$ cat config.mk
export PLATFORM = ihp-sg13g2
export DESIGN_NAME = req_pulse_responder
export DESIGN_NICKNAME = d
export VERILOG_FILES = /design/src/rtl/req_pulse_responder.sv
export SDC_FILE = /design/constraint.sdc
export NUM_CORES = 1
export LEC_CHECK = 0
export ABC_AREA = 1
export BUFFER_PORTS_ARGS = -buffer_cell sg13g2_buf_2
export CAP_MARGIN = 20
export CORE_MARGIN = 24
export CORE_UTILIZATION = 55
export CTS_CLUSTER_SIZE = 8
export DETAILED_ROUTE_END_ITERATION = 8
export PLACE_DENSITY = 0.8
export SYNTH_ARGS = -nofsm -noshare
export SYNTH_HDL_FRONTEND = slang
export SYNTH_SLANG_ARGS = --single-unit
$ cat constraint.sdc
create_clock -name clk -period 1.52 [get_ports clk]
set_input_delay 0 -clock clk [delete_from_list [all_inputs] [get_ports clk]]
set_output_delay 0 -clock clk [all_outputs]
set_load 0.005 [all_outputs]
$ cat src/rtl/req_pulse_responder.sv
// Request/acknowledge pulse responder: fixed-latency ack with incremented payload,
// a one-deep pending slot and sticky protocol-error flags.
// Optional embedded protocol assertions: define REQ_PULSE_RESPONDER_SVA_EN.
module req_pulse_responder #(
    parameter int unsigned DATA_W  = 8,
    parameter int unsigned LATENCY = 3
) (
    input  logic              clk,
    input  logic              rst,
    input  logic              req,
    input  logic [DATA_W-1:0] req_data,
    output logic              ack,
    output logic [DATA_W-1:0] rsp_data,
    output logic              busy,
    output logic              err_b2b,
    output logic              err_ovf,
    output logic [7:0]        err_cnt
);

    localparam logic [1:0] StIdle = 2'd0;
    localparam logic [1:0] StWait = 2'd1;
    localparam logic [1:0] StAck  = 2'd2;

    localparam logic [3:0] LoadCnt = 4'(LATENCY - 1);

    logic [1:0]        state_q, state_d;
    logic [3:0]        cnt_q, cnt_d;
    logic [DATA_W-1:0] cur_q, cur_d;
    logic [DATA_W-1:0] pend_q, pend_d;
    logic              pend_valid_q, pend_valid_d;
    logic [DATA_W-1:0] rsp_q, rsp_d;
    logic              hist_q;
    logic              b2b_q, b2b_d;
    logic              ovf_q, ovf_d;
    logic [7:0]        errcnt_q, errcnt_d;

    logic b2b_hit, ovf_hit, new_req;

    // The pending slot is judged full by its value at the sample edge, even if it drains then.
    assign b2b_hit = req & hist_q;
    assign ovf_hit = req & (state_q != StIdle) & pend_valid_q;
    assign new_req = req & ~b2b_hit & ~ovf_hit;

    always_comb begin
        state_d      = state_q;
        cnt_d        = cnt_q;
        cur_d        = cur_q;
        pend_d       = pend_q;
        pend_valid_d = pend_valid_q;
        rsp_d        = rsp_q;
        b2b_d        = b2b_q | b2b_hit;
        ovf_d        = ovf_q | ovf_hit;
        errcnt_d     = errcnt_q;
        if ((b2b_hit || ovf_hit) && errcnt_q != 8'hFF) begin
            errcnt_d = errcnt_q + 8'd1;
        end

        case (state_q)
            StIdle: begin
                if (new_req) begin
                    cur_d = req_data;
                    if (LoadCnt == 4'd0) begin
                        state_d = StAck;
                        rsp_d   = req_data + DATA_W'(1);
                    end else begin
                        state_d = StWait;
                        cnt_d   = LoadCnt;
                    end
                end
            end
            StWait: begin
                // A zero count only occurs when a pending request is reloaded with LATENCY=1.
                if (cnt_q <= 4'd1) begin
                    state_d = StAck;
                    cnt_d   = 4'd0;
                    rsp_d   = cur_q + DATA_W'(1);
                end else begin
                    cnt_d = cnt_q - 4'd1;
                end
                if (new_req) begin
                    pend_valid_d = 1'b1;
                    pend_d       = req_data;
                end
            end
            StAck: begin
                if (pend_valid_q) begin
                    state_d      = StWait;
                    cnt_d        = LoadCnt;
                    cur_d        = pend_q;
                    pend_valid_d = 1'b0;
                end else begin
                    state_d = StIdle;
                end
                if (new_req) begin
                    pend_valid_d = 1'b1;
                    pend_d       = req_data;
                end
            end
            default: begin
                state_d = StIdle;
            end
        endcase
    end

    always_ff @(posedge clk or posedge rst) begin
        if (rst) begin
            state_q      <= StIdle;
            cnt_q        <= 4'd0;
            cur_q        <= '0;
            pend_q       <= '0;
            pend_valid_q <= 1'b0;
            rsp_q        <= '0;
            hist_q       <= 1'b0;
            b2b_q        <= 1'b0;
            ovf_q        <= 1'b0;
            errcnt_q     <= 8'd0;
        end else begin
            state_q      <= state_d;
            cnt_q        <= cnt_d;
            cur_q        <= cur_d;
            pend_q       <= pend_d;
            pend_valid_q <= pend_valid_d;
            rsp_q        <= rsp_d;
            hist_q       <= req;
            b2b_q        <= b2b_d;
            ovf_q        <= ovf_d;
            errcnt_q     <= errcnt_d;
        end
    end

    assign ack      = (state_q == StAck);
    assign rsp_data = rsp_q;
    assign busy     = (state_q != StIdle) | pend_valid_q;
    assign err_b2b  = b2b_q;
    assign err_ovf  = ovf_q;
    assign err_cnt  = errcnt_q;

`ifdef REQ_PULSE_RESPONDER_SVA_EN
    a_req_pulse : assert property (@(posedge clk) disable iff (rst) req |=> !req)
        else $error("req held high on consecutive edges");
    a_ack_pulse : assert property (@(posedge clk) disable iff (rst) ack |=> !ack)
        else $error("ack high on consecutive cycles");
`else
`endif

endmodule
Word-level counts from Yosys, hierarchy flattened --
Index checks and enable logic that the tools add are counted.
Word-level totals: flip-flop bits (word level) 42, word-level logic and storage cells 59
Operators by class: add/subtract/negate cells 3, $lt $le $gt $ge 1, eq/ne operators 7, mux-type cells 14, bitwise operators 10, reduce and logical (&&, ||, !) cells 14
Operator list (number):
- $add A8 B1 Y8 const B | 2
- $mux W8 | 2
- $pmux W8 S2 | 1
- $mux W4 | 3
- $pmux W4 S3 | 1
- $ne A8 B8 Y1 const B | 1
- $reduce_and A2 Y1 | 4
- $ne A2 B2 Y1 const B | 3
- $pmux W2 S3 | 1
- $reduce_and A3 Y1 | 2
- $reduce_bool A2 Y1 | 3
- $and A1 B1 Y1 | 5
- $le A4 B1 Y1 const B | 1
- $mux W2 | 2
- $sub A4 B1 Y4 const B | 1
- $mux W1 | 3
- $or A1 B1 Y1 | 3
- $reduce_bool A3 Y1 | 1
- $eq A2 B1 Y1 const B | 1
- $eq A2 B2 Y1 const B | 1
- $logic_not A2 Y1 | 1
- $ne A2 B1 Y1 const B | 1
- $not A1 Y1 | 2
- $pmux W1 S2 | 1
- other kinds (3) | 3

Depth between registers and ports, before layout --
Gate-level depths: netlist (run 1).
depth in word-level cells 7, depth in mapped cells 8, depth with buffers taken out 8

Worst setup path after synthesis (run 1) --
Ideal clock, no wire load.
kind register -> register, start register errcnt_q[0], in the netlist err_cnt[0], end register errcnt_q[1], in the netlist err_cnt[1], library setup time 0.127 ns, arrival 0.863 ns, required time 1.393 ns, setup slack 0.529 ns, stages on the path, launching flop included 8, cell sequence dfrbpq_1 -> nand3_1 -> nor3_2 -> nand3b_1 -> nand2_2 -> buf_8 -> nand2_1 -> o21ai_1
On the way: cells in the longest elaborated chain, start to end 2, elaborated cells on any way between the ends 3
RTL lines:
- from (decl) | RTL line 35 | logic [7:0] errcnt_q, errcnt_d;
- from (signal assigned) | RTL line 127 | errcnt_q <= errcnt_d;
- parallel branches: the longest is 2 deep, another holds $add A8 B1 Y8
Several ways; the timed one is not identified. A chain may end at the register's enable or synchronous reset.

Worst setup path in the final report (run 1) --
start register errcnt_q[0], in the netlist err_cnt[0], end register errcnt_q[2], in the netlist err_cnt[2]
Same word-level chain as after synthesis.

==> summary.md, run 1 <==
| Metric | Value |
|---|---|
| Area leader, netlist | dfrbpq_1 |
| Worst EP arrival | approximately 1400 ps |
| Crit path cell chain | nand3_1 -> nor3_2 -> nand3b_1 -> nand2_2 -> buf_1 -> nand2_1 -> o21ai_1 |
| WL final | 5.50 mm |
| Seq cells post-synth | 42 |
| Clock Sinks | 42 |
| Routed Antenna Nets | 0 |
| Syn Nets | roughly 230 |
| Ys flop type | dfrbpq_1 |
| Crit end category | flip-flop |
| Gr ovfl total | 0 |
| Period utilisation layout | 83.4% |
| Post-synthesis sequential area ratio | 58.2% |
| Fmax | roughly 0.79 GHz |
| # H-tree levels | 3 |
| Pleak | 142 nW |
| Sum of negative setup slack | 0 ps |
| Max-fanout violation count | 0 |
| Final setup vio count | 0 |
| GP Congestion | 0.463 |
| Initial Util | 58.3% |
| Share of layout cells above drive strength 1 | approximately 18% |
| Max Transition Viols Final | 0 |
| Critical path depth | 7 |
| Drt pass-1 iters | 4 |
| CP Data Required Time | 1610 ps |
| CP max FO | 7 |
| Post-synthesis mux area share | 0% |
| Status | finished clean |
| Fill count | 296 |
| Cell with the most instances after synthesis | dfrbpq_1 |
| FF-to-FF path depth | 7 |
| CP max-delay cell | dfrbpq_1 |
| CTS tree | built |
| First-pass GRT wire length | 8.93 mm |
| Std-Cell Rows | 20 |
| Die Wd | 128 microns |
| Simple-gate share of the synthesized area | 19.1% |
| Initial antenna violation count | 0 |
| DRT iter0 DRCs | 49 |
| Antenna diodes | 0 |
| CTS resizes | 0 |
| Syn Area/Cell | between 15 and 20 sq um |
| Die area | ~16000 sq um |
| Distinct cells, synth | 24 |
| Clock latency at the later pin of the worst-skew pair | approximately 220 ps |
| Syn. warnings | 1 |
| Top cell type's share of synthesized area | 58.2% |
| Worst clock skew | 6.21 ps |
| Clock-pin slew on the worst setup and hold paths | 40 ps |
| CP max stage delay | approximately 240 ps |
| I/O pin cnt | 31 |
| Non-filler cells in the finished layout | 280 |
| Total CTS buffers | 9 |
| CTS root buffer | buf_4 |
| XOR/XNOR share of the synthesized area | roughly 2.5% |
| Compound-cell area share of the yosys netlist | ~14% |
| Commonest cells post-synth | 42 x dfrbpq_1, 39 x o21ai_1, 37 x nand2_1, 25 x inv_1, 16 x nor2_1 |
| Input/output buffers | 30 |
| Worst-Margin Slew | 253 ps |
| Core area | about 6000 sq um |
| Die Y | 128 microns |
| Layout overhead on the synthesized area | 17.7% |
| Final Hold Fails | 0 |
| Fin nets | 287 |
| # Taps | 0 |
| Hpwl dp | 4.25 mm |
| Pwr dens | 910 nW/um^2 |
| Cells after Synth | 216 |
| Vias per inst | 5.35 |
| Hold crit path type | in2async |
| Slew HR | 89.9% |
| Crit path max-delay family | simple AND/OR/NAND/NOR gates |
| Synth top area cells | dfrbpq_1 58%, o21ai_1 10%, nand2_1 7.6%, inv_1 3.9%, a21oi_1 3.3% |
| RSZ-0062 raised after global routing | no |
| Bufs and invs on worst path | 1 |
| Peak VDD IR | 4.62 mV |
| Largest family of logic cells by synthesized area | simple AND/OR/NAND/NOR gates |
| Placed Cells incl. Taps | 256 |
| DR WL/cell | 19.7 microns |
| CP Launch Type | flip-flop |
| Pin count of the biggest net entering global routing | 9 |
| Vias in the first global route | between 1500 and 2000 |
| Period minus WS final | 1270 ps |
| Max-Cap Viols | 0 |
| GRT Util Overall | 4.95% |
| Critical Setup Path Class | reg2reg |
| Vias | 1499 |
| Clk buf depth | 2 |
| Remaining DRCs | 0 |
| Post-Syn Area | between 3000 and 4000 sq um |
[area by class of cell]
class	count	area, sq um	share of cell area, %
Clock buffer	9	131	3.14
Clock inverter	6	32.7	0.785
Sequential cell	42	2060	49.5
Inverter	27	154	3.71
Timing Repair Buffer	55	539	13.0
Multi-Input combinational cell	141	1250	30.0
[what timing repair did]
item                                   4_1_cts  5_1_grt
setup buffers                                0        0
endpoints found under the hold margin       10        0
hold buffers                                 9        0
[layer usage]
layer	track usage (%)	up-vias	routed length [microns]	part of all wire [%]
Metal1	-	857	-	-
Metal2	12.5	640	3070	56
Metal3	7.85	2	2410	44
Metal4	0	0	22	0.40
Metal5	0	-	0	0
[cell families (layout without fill, tap and decap cells)]
| kind of cell | after synthesis | after routing |
|---|---|---|
| xor gates and xnor gates | 6 | 6 |
| buffers and inverters | 33 | 97 |
| AOI/OAI and AO/OA | 53 | 53 |
| DFF | 42 | 42 |
| and+or+nand+nor | 82 | 82 |
[cells in the final DEF, fill, tap and decap left out, types with 2 or more instances in the layout]
| cell type | synthesis | routed |
|---|---|---|
| a21oi_1 | 13 | 13 |
| buf_1 | 2 | 14 |
| buf_2 | 1 | 32 |
| buf_4 | 2 | 9 |
| dfrbpq_1 | 42 | 42 |
| dlygate4sd3_1 | 0 | 9 |
| inv_1 | 25 | 31 |
| nand2_1 | 37 | 37 |
| nand2_2 | 2 | 2 |
| nand2b_1 | 6 | 6 |
| nand3_1 | 10 | 10 |
| nor2_1 | 16 | 16 |
| nor2_2 | 2 | 2 |
| nor2b_1 | 2 | 2 |
| nor3_1 | 2 | 2 |
| nor3_2 | 2 | 2 |
| o21ai_1 | 39 | 39 |
| xnor2_1 | 6 | 6 |
[per-stage QoR]
stage	hold slack [ps]	total power, W	worst slack (ps)	instance area (sq um)	util [%]
floorplan	32.2	0.00300	529	3530	-
global route	52.4	0.00404	119	4160	68.7
CTS	53.2	0.00381	242	4160	68.7
global placement	134	0.00328	313	3850	63.5
finish	65.6	0.00378	252	4160	68.7
detailed placement	130	0.00332	268	3850	63.5
[where the power goes]
| part | switching [W] | internal (W) | total [W] |
|---|---|---|---|
| Combinational | 0.000585 | 0.000431 | 0.00102 |
| Sequential | 0.000189 | 0.00210 | 0.00229 |
| Clock | 0.000248 | 0.000229 | 0.000477 |
| Total | 0.00102 | 0.00276 | 0.00378 |
[flip-flops by register name, summed over array words and instances (netlist names)]
register and cells:
state_q 2, cnt_q 4, rsp_data 8, pend_valid_q 1, err_ovf 1, err_cnt 8
hist_q 1, cur_q 8, pend_q 8, err_b2b 1
[worst register-to-register path: stages, from the launching register on]
cell and delay (ps):
dfrbpq_1 240, nand3_1 200, nor3_2 190, nand3b_1 140, nand2_2 80, buf_1 160
nand2_1 80, o21ai_1 50
[path summary, 6_finish.rpt]
| kind | startpoint | endpoint | slack [ps] |
|---|---|---|---|
| max in group asynchronous | rst | pend_q[7] | 1010 |
| min in group clk | cnt_q[3] | cnt_q[3] | 280 |
| worst min-delay path | rst | cnt_q[3] | 70 |
| worst min register to register | cnt_q[3] | cnt_q[3] | 280 |
| worst max register to register | err_cnt[0] | err_cnt[2] | 250 |
| worst max-delay path | err_cnt[0] | err_cnt[2] | 250 |
Power figures use the tool's default switching activity.
==> run 2, diff against run 1 <==
==> constraint.sdc (replaced) <==
create_clock -name clk -period 1.2 [get_ports clk]
set_input_delay 0 -clock clk [delete_from_list [all_inputs] [get_ports clk]]
set_output_delay 0 -clock clk [all_outputs]
set_load 0.005 [all_outputs]
==> summary.md, run 2 (same netlist as run 1, synthesis figures left out) <==
| Metric | Value |
|---|---|
| Status | finished clean |
| Period minus WS final | between 1000 and 1500 ps |
| Commonest non-fill, non-tap cell in the layout | dfrbpq_1 |
| Die Wd | roughly 130 microns |
| Switching pwr | 0.00130 W |
| Initial Util | about three fifths |
| Remaining DRCs | 0 |
| Worst EP arrival | about 1100 ps |
| Non-filler cells in the finished layout | around 280 |
| Clk pwr share | between 10% and 20% |
| DR WL/cell | 18.9 microns |
| CP max FO | 7 |
| Total CTS buffers | 9 |
| Period utilisation layout | 86.1% |
| Final Instance Area | between 4000 and 5000 sq um |
| Pleak | 139 nW |
| Final setup vio count | 0 |
| CP max-delay cell | dfrbpq_1 |
| GP Congestion | between 0.4 and 0.5 |
| CP Launch Type | flip-flop |
| Placed Cells incl. Taps | roughly 260 |
| Pre-CTS WS | 130 ps |
| Die area | 16400 sq um |
| Post-CTS setup buffer count | 0 |
| Vias | approximately 1600 |
| # H-tree levels | 3 |
| Gate power share | 27.2% |
| Vias per inst | between 5 and 6 |
| Clk buf depth | 2 |
| Crit path cell chain | nand3_1 -> nor3_2 -> nand3b_1 -> nand2_2 -> buf_2 -> nand2_1 -> o21ai_1 |
| Std-Cell Rows | 20 |
| Sum of negative setup slack | 0 ps |
| Final setup margin | between 150 and 200 ps |
| Initial antenna violation count | 0 |
| Fin nets | between 200 and 300 |
| Layout overhead on the synthesized area | 18.7% |
| Pwr dens | between 1000 and 1500 nW/um^2 |
| Worst clock skew | 5.03 ps |
| Clock Sinks | 42 |
| Post-DP Area | slightly below 4000 sq um |
| DRT iter0 DRCs | between 50 and 60 |
| Vias in the first global route | about 1600 |
| Hpwl dp | roughly 4.2 mm |
| Routed Antenna Nets | 0 |
| Max Transition Viols Final | 0 |
| Power Internal | approximately 0.0035 W |
| Final core occ | around 70% |
| Bufs and invs on worst path | 1 |
| Sequential Power Share | 60.3% |
| Pin count of the biggest net entering global routing | 9 |
| CTS tree | built |
| RSZ-0062 raised after global routing | no |
| Antenna diodes | 0 |
| GRT Util Overall | 4.88% |
| Worst-Margin Slew | 263 ps |
| Gr ovfl total | 0 |
| Highest-count cells in the layout ignoring fill and taps | 42 x dfrbpq_1, 39 x o21ai_1, 37 x nand2_1, 32 x buf_2, 31 x inv_1 |
| CP Data Required Time | 1300 ps |
| I/O pin cnt | 31 |
| Max-Cap Viols | 0 |
| Slew HR | ~90% |
| Crit end category | flip-flop |
| Clock latency at the later pin of the worst-skew pair | 230 ps |
| Sw Share | a little over a quarter |
| Die Y | 128 microns |
| Core area | 6060 sq um |
| Fmax | 0.968 GHz |
| CP max stage delay | 250 ps |
| Final Hold Fails | 0 |
| Crit path max-delay family | simple AND/OR/NAND/NOR gates |
| WL final | 5.33 mm |
| Clock-pin slew on the worst setup and hold paths | about 40 ps |
| CTS root buffer | buf_4 |
| # Taps | 0 |
| Max-fanout violation count | 0 |
| Hold crit path type | in2async |
| Peak VDD IR | 9.84 mV |
| Share of layout cells above drive strength 1 | 18.1% |
| Drt pass-1 iters | 4 |
| First-pass GRT wire length | 8.75 mm |
| Input/output buffers | 30 |
| Critical Setup Path Class | reg2reg |
-- run 2: cell types whose count changed in the layout (fill, tap and decap cells not counted) --
cell / change
buf_1: +1
buf_8: +1
a21oi_1: -1
a21oi_2: +1
-- run 2: final cells by class --
| type | instances | area (sq um) |
|---|---|---|
| Fill cell | 301 | 1860 |
| Clock buffer | 9 | 131 |
| Clock inverter | 6 | 32.7 |
| Sequential cell | 42 | 2060 |
| Multi-Input combinational cell | 141 | 1250 |
| Timing Repair Buffer | 57 | 570 |
| Inverter | 27 | 154 |
-- run 2: final timing paths --
check | startpoint | end | slack, ps | depth (start not counted)
max | err_cnt[0] | err_cnt[1] | 170 | 7
min | rst | err_cnt[6] | 150 | 2
max reg2reg | err_cnt[0] | err_cnt[1] | 170 | 7
min reg2reg | cnt_q[3] | cnt_q[3] | 280 | 1
max in group asynchronous | rst | rsp_data[5] | 740 | 4
min in group clk | cnt_q[3] | cnt_q[3] | 280 | 1
-- run 2: what timing repair did --
item,in CTS,in global routing
endpoints found under the hold margin,10,0
hold buffers,9,0
resized for setup,0,1
setup endpoints to repair,0,3
-- run 2: power by group through the flow --
stage                     Combinational [W]  Sequential, W  Clock [W]
after global routing                0.00149        0.00296   0.000676
final                               0.00130        0.00290   0.000599
after global placement              0.00125        0.00291          0
after detailed placement            0.00129        0.00292          0
after floorplan                    0.000919        0.00288          0
after CTS                           0.00132        0.00290   0.000619
-- run 2: stage by stage --
stage | power [W] | hold slack [ps]
after floorplan | 0.00380 | 32.2
after global placement | 0.00416 | 131
after detailed placement | 0.00421 | 132
after CTS | 0.00484 | 141
after global routing | 0.00512 | 139
final | 0.00480 | 146
-- run 2: metal layers --
layer   vias to the layer above  track usage, %  wire [microns]  share of wire, %
Metal3                       13            8.31            2450                46
Metal1                      862               -               -                 -
Metal5                        -               0               0                 0
Metal2                      681            11.6            2840                53
Metal4                        0               0              42              0.79
==> run 3, diff against run 2 <==
--- a/config.mk
+++ b/config.mk
@@ -5,10 +5,8 @@
 export SDC_FILE = /design/constraint.sdc
 export NUM_CORES = 1
 export LEC_CHECK = 0
-export ABC_AREA = 1
+export ABC_AREA = 0
 export BUFFER_PORTS_ARGS = -buffer_cell sg13g2_buf_2
-export CAP_MARGIN = 20
-export CORE_MARGIN = 24
 export CORE_UTILIZATION = 55
 export CTS_CLUSTER_SIZE = 8
 export DETAILED_ROUTE_END_ITERATION = 8
==> summary.md, run 3 <==
| Metric | Value |
|---|---|
| Highest-count cells in the layout ignoring fill and taps | 42 x dfrbpq_1, 35 x buf_2, 29 x mux2_1, 18 x nand2_1, 15 x o21ai_1 |
| Tot Pwr | 0.00475 W |
| GP Congestion | about 0.47 |
| Initial Util | 58.5% |
| Critical Setup Path Class | reg2reg |
| Clock Sinks | 42 |
| Worst EP arrival | 1200 ps |
| # H-tree levels | 3 |
| Layout overhead on the synthesized area | 18.1% |
| CP max FO | 8 |
| Initial antenna violation count | 0 |
| Post-synthesis sequential area ratio | around three fifths |
| Core area | 6020 sq um |
| Gr ovfl total | 0 |
| Hold crit path type | in2async |
| GRT Util Overall | 6.45% |
| Gate power share | around a quarter |
| Simple-gate share of the synthesized area | between 10% and 20% |
| Period minus WS final | 1100 ps |
| Clock latency at the later pin of the worst-skew pair | 220 ps |
| Peak VDD IR | 6.30 mV |
| Distinct cells, synth | 29 |
| Clk buf depth | 2 |
| Syn Nets | 178 |
| Post-Syn Area | about 3500 sq um |
| Remaining DRCs | 0 |
| Ys flop type | dfrbpq_1 |
| Post-synthesis mux area share | 14.9% |
| Clk pwr share | 12.7% |
| Worst-Margin Slew | between 200 and 250 ps |
| Input/output buffers | 30 |
| Slew HR | 91.4% |
| Post-CTS setup buffer count | 0 |
| R2r startpoint | state_q[0] |
| Die Wd | 115 microns |
| CTS tree | built |
| Worst clock skew | 4.05 ps |
| Syn Area/Cell | 21.1 sq um |
| Final setup vio count | 0 |
| Top cell type's share of synthesized area | 58.4% |
| Metal2 Use GR | 18.4% |
| Reg2reg setup slack | 100 ps |
| Pleak | 147 nW |
| Cells after Synth | 167 |
| Vias in the first global route | around 1400 |
| Total CTS buffers | 9 |
| I/O pin cnt | 31 |
| Pin count of the biggest net entering global routing | 9 |
| Routed Antenna Nets | 0 |
| First-pass GRT wire length | 9.19 mm |
| Syn. warnings | 1 |
| Drt pass-1 iters | 4 |
| Max Transition Viols Final | 0 |
| Commonest non-fill, non-tap cell in the layout | dfrbpq_1 |
| Fin nets | 237 |
| Worst R2R End | pend_q[5] |
| Busiest grt layer | Metal2 |
| Hold_ws | 145 ps |
| Fmax | 0.910 GHz |
| WL final | 5.65 mm |
| Sum of negative setup slack | 0 ps |
| CTS root buffer | buf_4 |
| Crit end category | flip-flop |
| Placed Cells incl. Taps | about 200 |
| Grt Metal4 use | less than 1% |
| Status | finished clean |
| Die area | about 13000 sq um |
| Period utilisation layout | 91.6% |
| Power Internal | around 0.0036 W |
| Max-Cap Viols | 0 |
| FF-to-FF path depth | 5 |
| Vias per inst | 6.03 |
| Area leader, netlist | dfrbpq_1 |
| Vias | 1388 |
| Hpwl dp | 4.17 mm |
| XOR/XNOR share of the synthesized area | 2.88% |
| CP Data Required Time | roughly 1300 ps |
| Sw Share | 24.0% |
| Grt Metal3 use | roughly 8.6% |
| Non-filler cells in the finished layout | 230 |
| Share of layout cells above drive strength 1 | 21.7% |
| Sequential Power Share | 63.3% |
| DR WL/cell | 24.5 microns |
| Compound-cell area share of the yosys netlist | around 8.0% |
| Synth top area cells | dfrbpq_1 58%, mux2_1 15%, o21ai_1 3.9%, nand2_1 3.7%, xor2_1 2.1% |
| Cell with the most instances after synthesis | dfrbpq_1 |
| CTS resizes | 0 |
| Die Y | approximately 120 microns |
| Pwr dens | 1140 nW/um^2 |
| Switching pwr | around 0.0011 W |
| RSZ-0062 raised after global routing | no |
| DRT iter0 DRCs | 96 |
| Largest family of logic cells by synthesized area | multiplexers |
| Antenna diodes | 0 |
| Final core occ | between 60 and 70% |
| CP Launch Type | flip-flop |
| Seq cells post-synth | 42 |
| Clock-pin slew on the worst setup and hold paths | 40 ps |
| Max-fanout violation count | 0 |
| # Taps | 0 |
| Commonest cells post-synth | 42 x dfrbpq_1, 29 x mux2_1, 18 x nand2_1, 15 x o21ai_1, 8 x inv_1 |
| Std-Cell Rows | 20 |
| Final Hold Fails | 0 |
-- run 3: through the flow --
| step | worst slack (ps) | cell area [sq um] |
|---|---|---|
| 2_1_floorplan | 138 | 3530 |
| 3_3_place_gp | 166 | 3850 |
| 3_5_place_dp | 135 | 3850 |
| 4_1_cts | 103 | 4160 |
| 5_1_grt | 0.305 | 4160 |
| 6_report | 101 | 4160 |
-- run 3: layout make-up --
class / instances / area, sq um
multi-input combinational: 113 / 1360
fill: 258 / 1860
inverter: 9 / 61.7
sequential: 42 / 2060
clock inverter: 6 / 32.7
timing repair buffer: 51 / 515
clock buffer: 9 / 131
-- run 3: repair_timing --
item / CTS / global route
hold buffers: 9 / 0
endpoints found under the setup margin: 0 / 0
hold endpoints to repair: 11 / 0
-- run 3: kinds of logic after synthesis --
group / count (synthesis)
xor gates and xnor gates: 7
muxes: 29
DFF: 42
and+or+nand+nor: 49
AOI/OAI and AO/OA: 28
buffers and inverters: 12
-- run 3: worst max-delay path by stage --
stage	slack, ps	end	startpoint	cells after the start
2_1_floorplan	140	pend_q[0]	state_q[0]	6
5_1_grt	0.3	pend_q[5]	state_q[0]	5
4_1_cts	100	pend_q[5]	state_q[0]	5
3_3_place_gp	170	pend_q[7]	state_q[0]	5
3_5_place_dp	130	pend_q[5]	state_q[0]	5
6_report	100	pend_q[5]	state_q[0]	5
-- run 3: power by group through the flow --
stage                     Clock [W]  Sequential [W]  Combinational, W
after floorplan                   0         0.00293          0.000789
after global placement            0         0.00298           0.00107
after detailed placement          0         0.00302           0.00112
after CTS                  0.000621         0.00301           0.00115
after global routing       0.000677         0.00307           0.00127
final                      0.000605         0.00301           0.00114
-- run 3: worst max-delay path, stage by stage, from the launching register on --
cell and delay (ps):
dfrbpq_1 240, nor2b_2 220, nor2_2 60, nor3_2 100, buf_2 170, mux2_1 190
-- run 3: layer usage --
layer / part of all wire (%) / wire [microns]
Metal2: 57 / 3240
Metal3: 39 / 2230
Metal4: 3.1 / 176
Metal5: 0 / 0
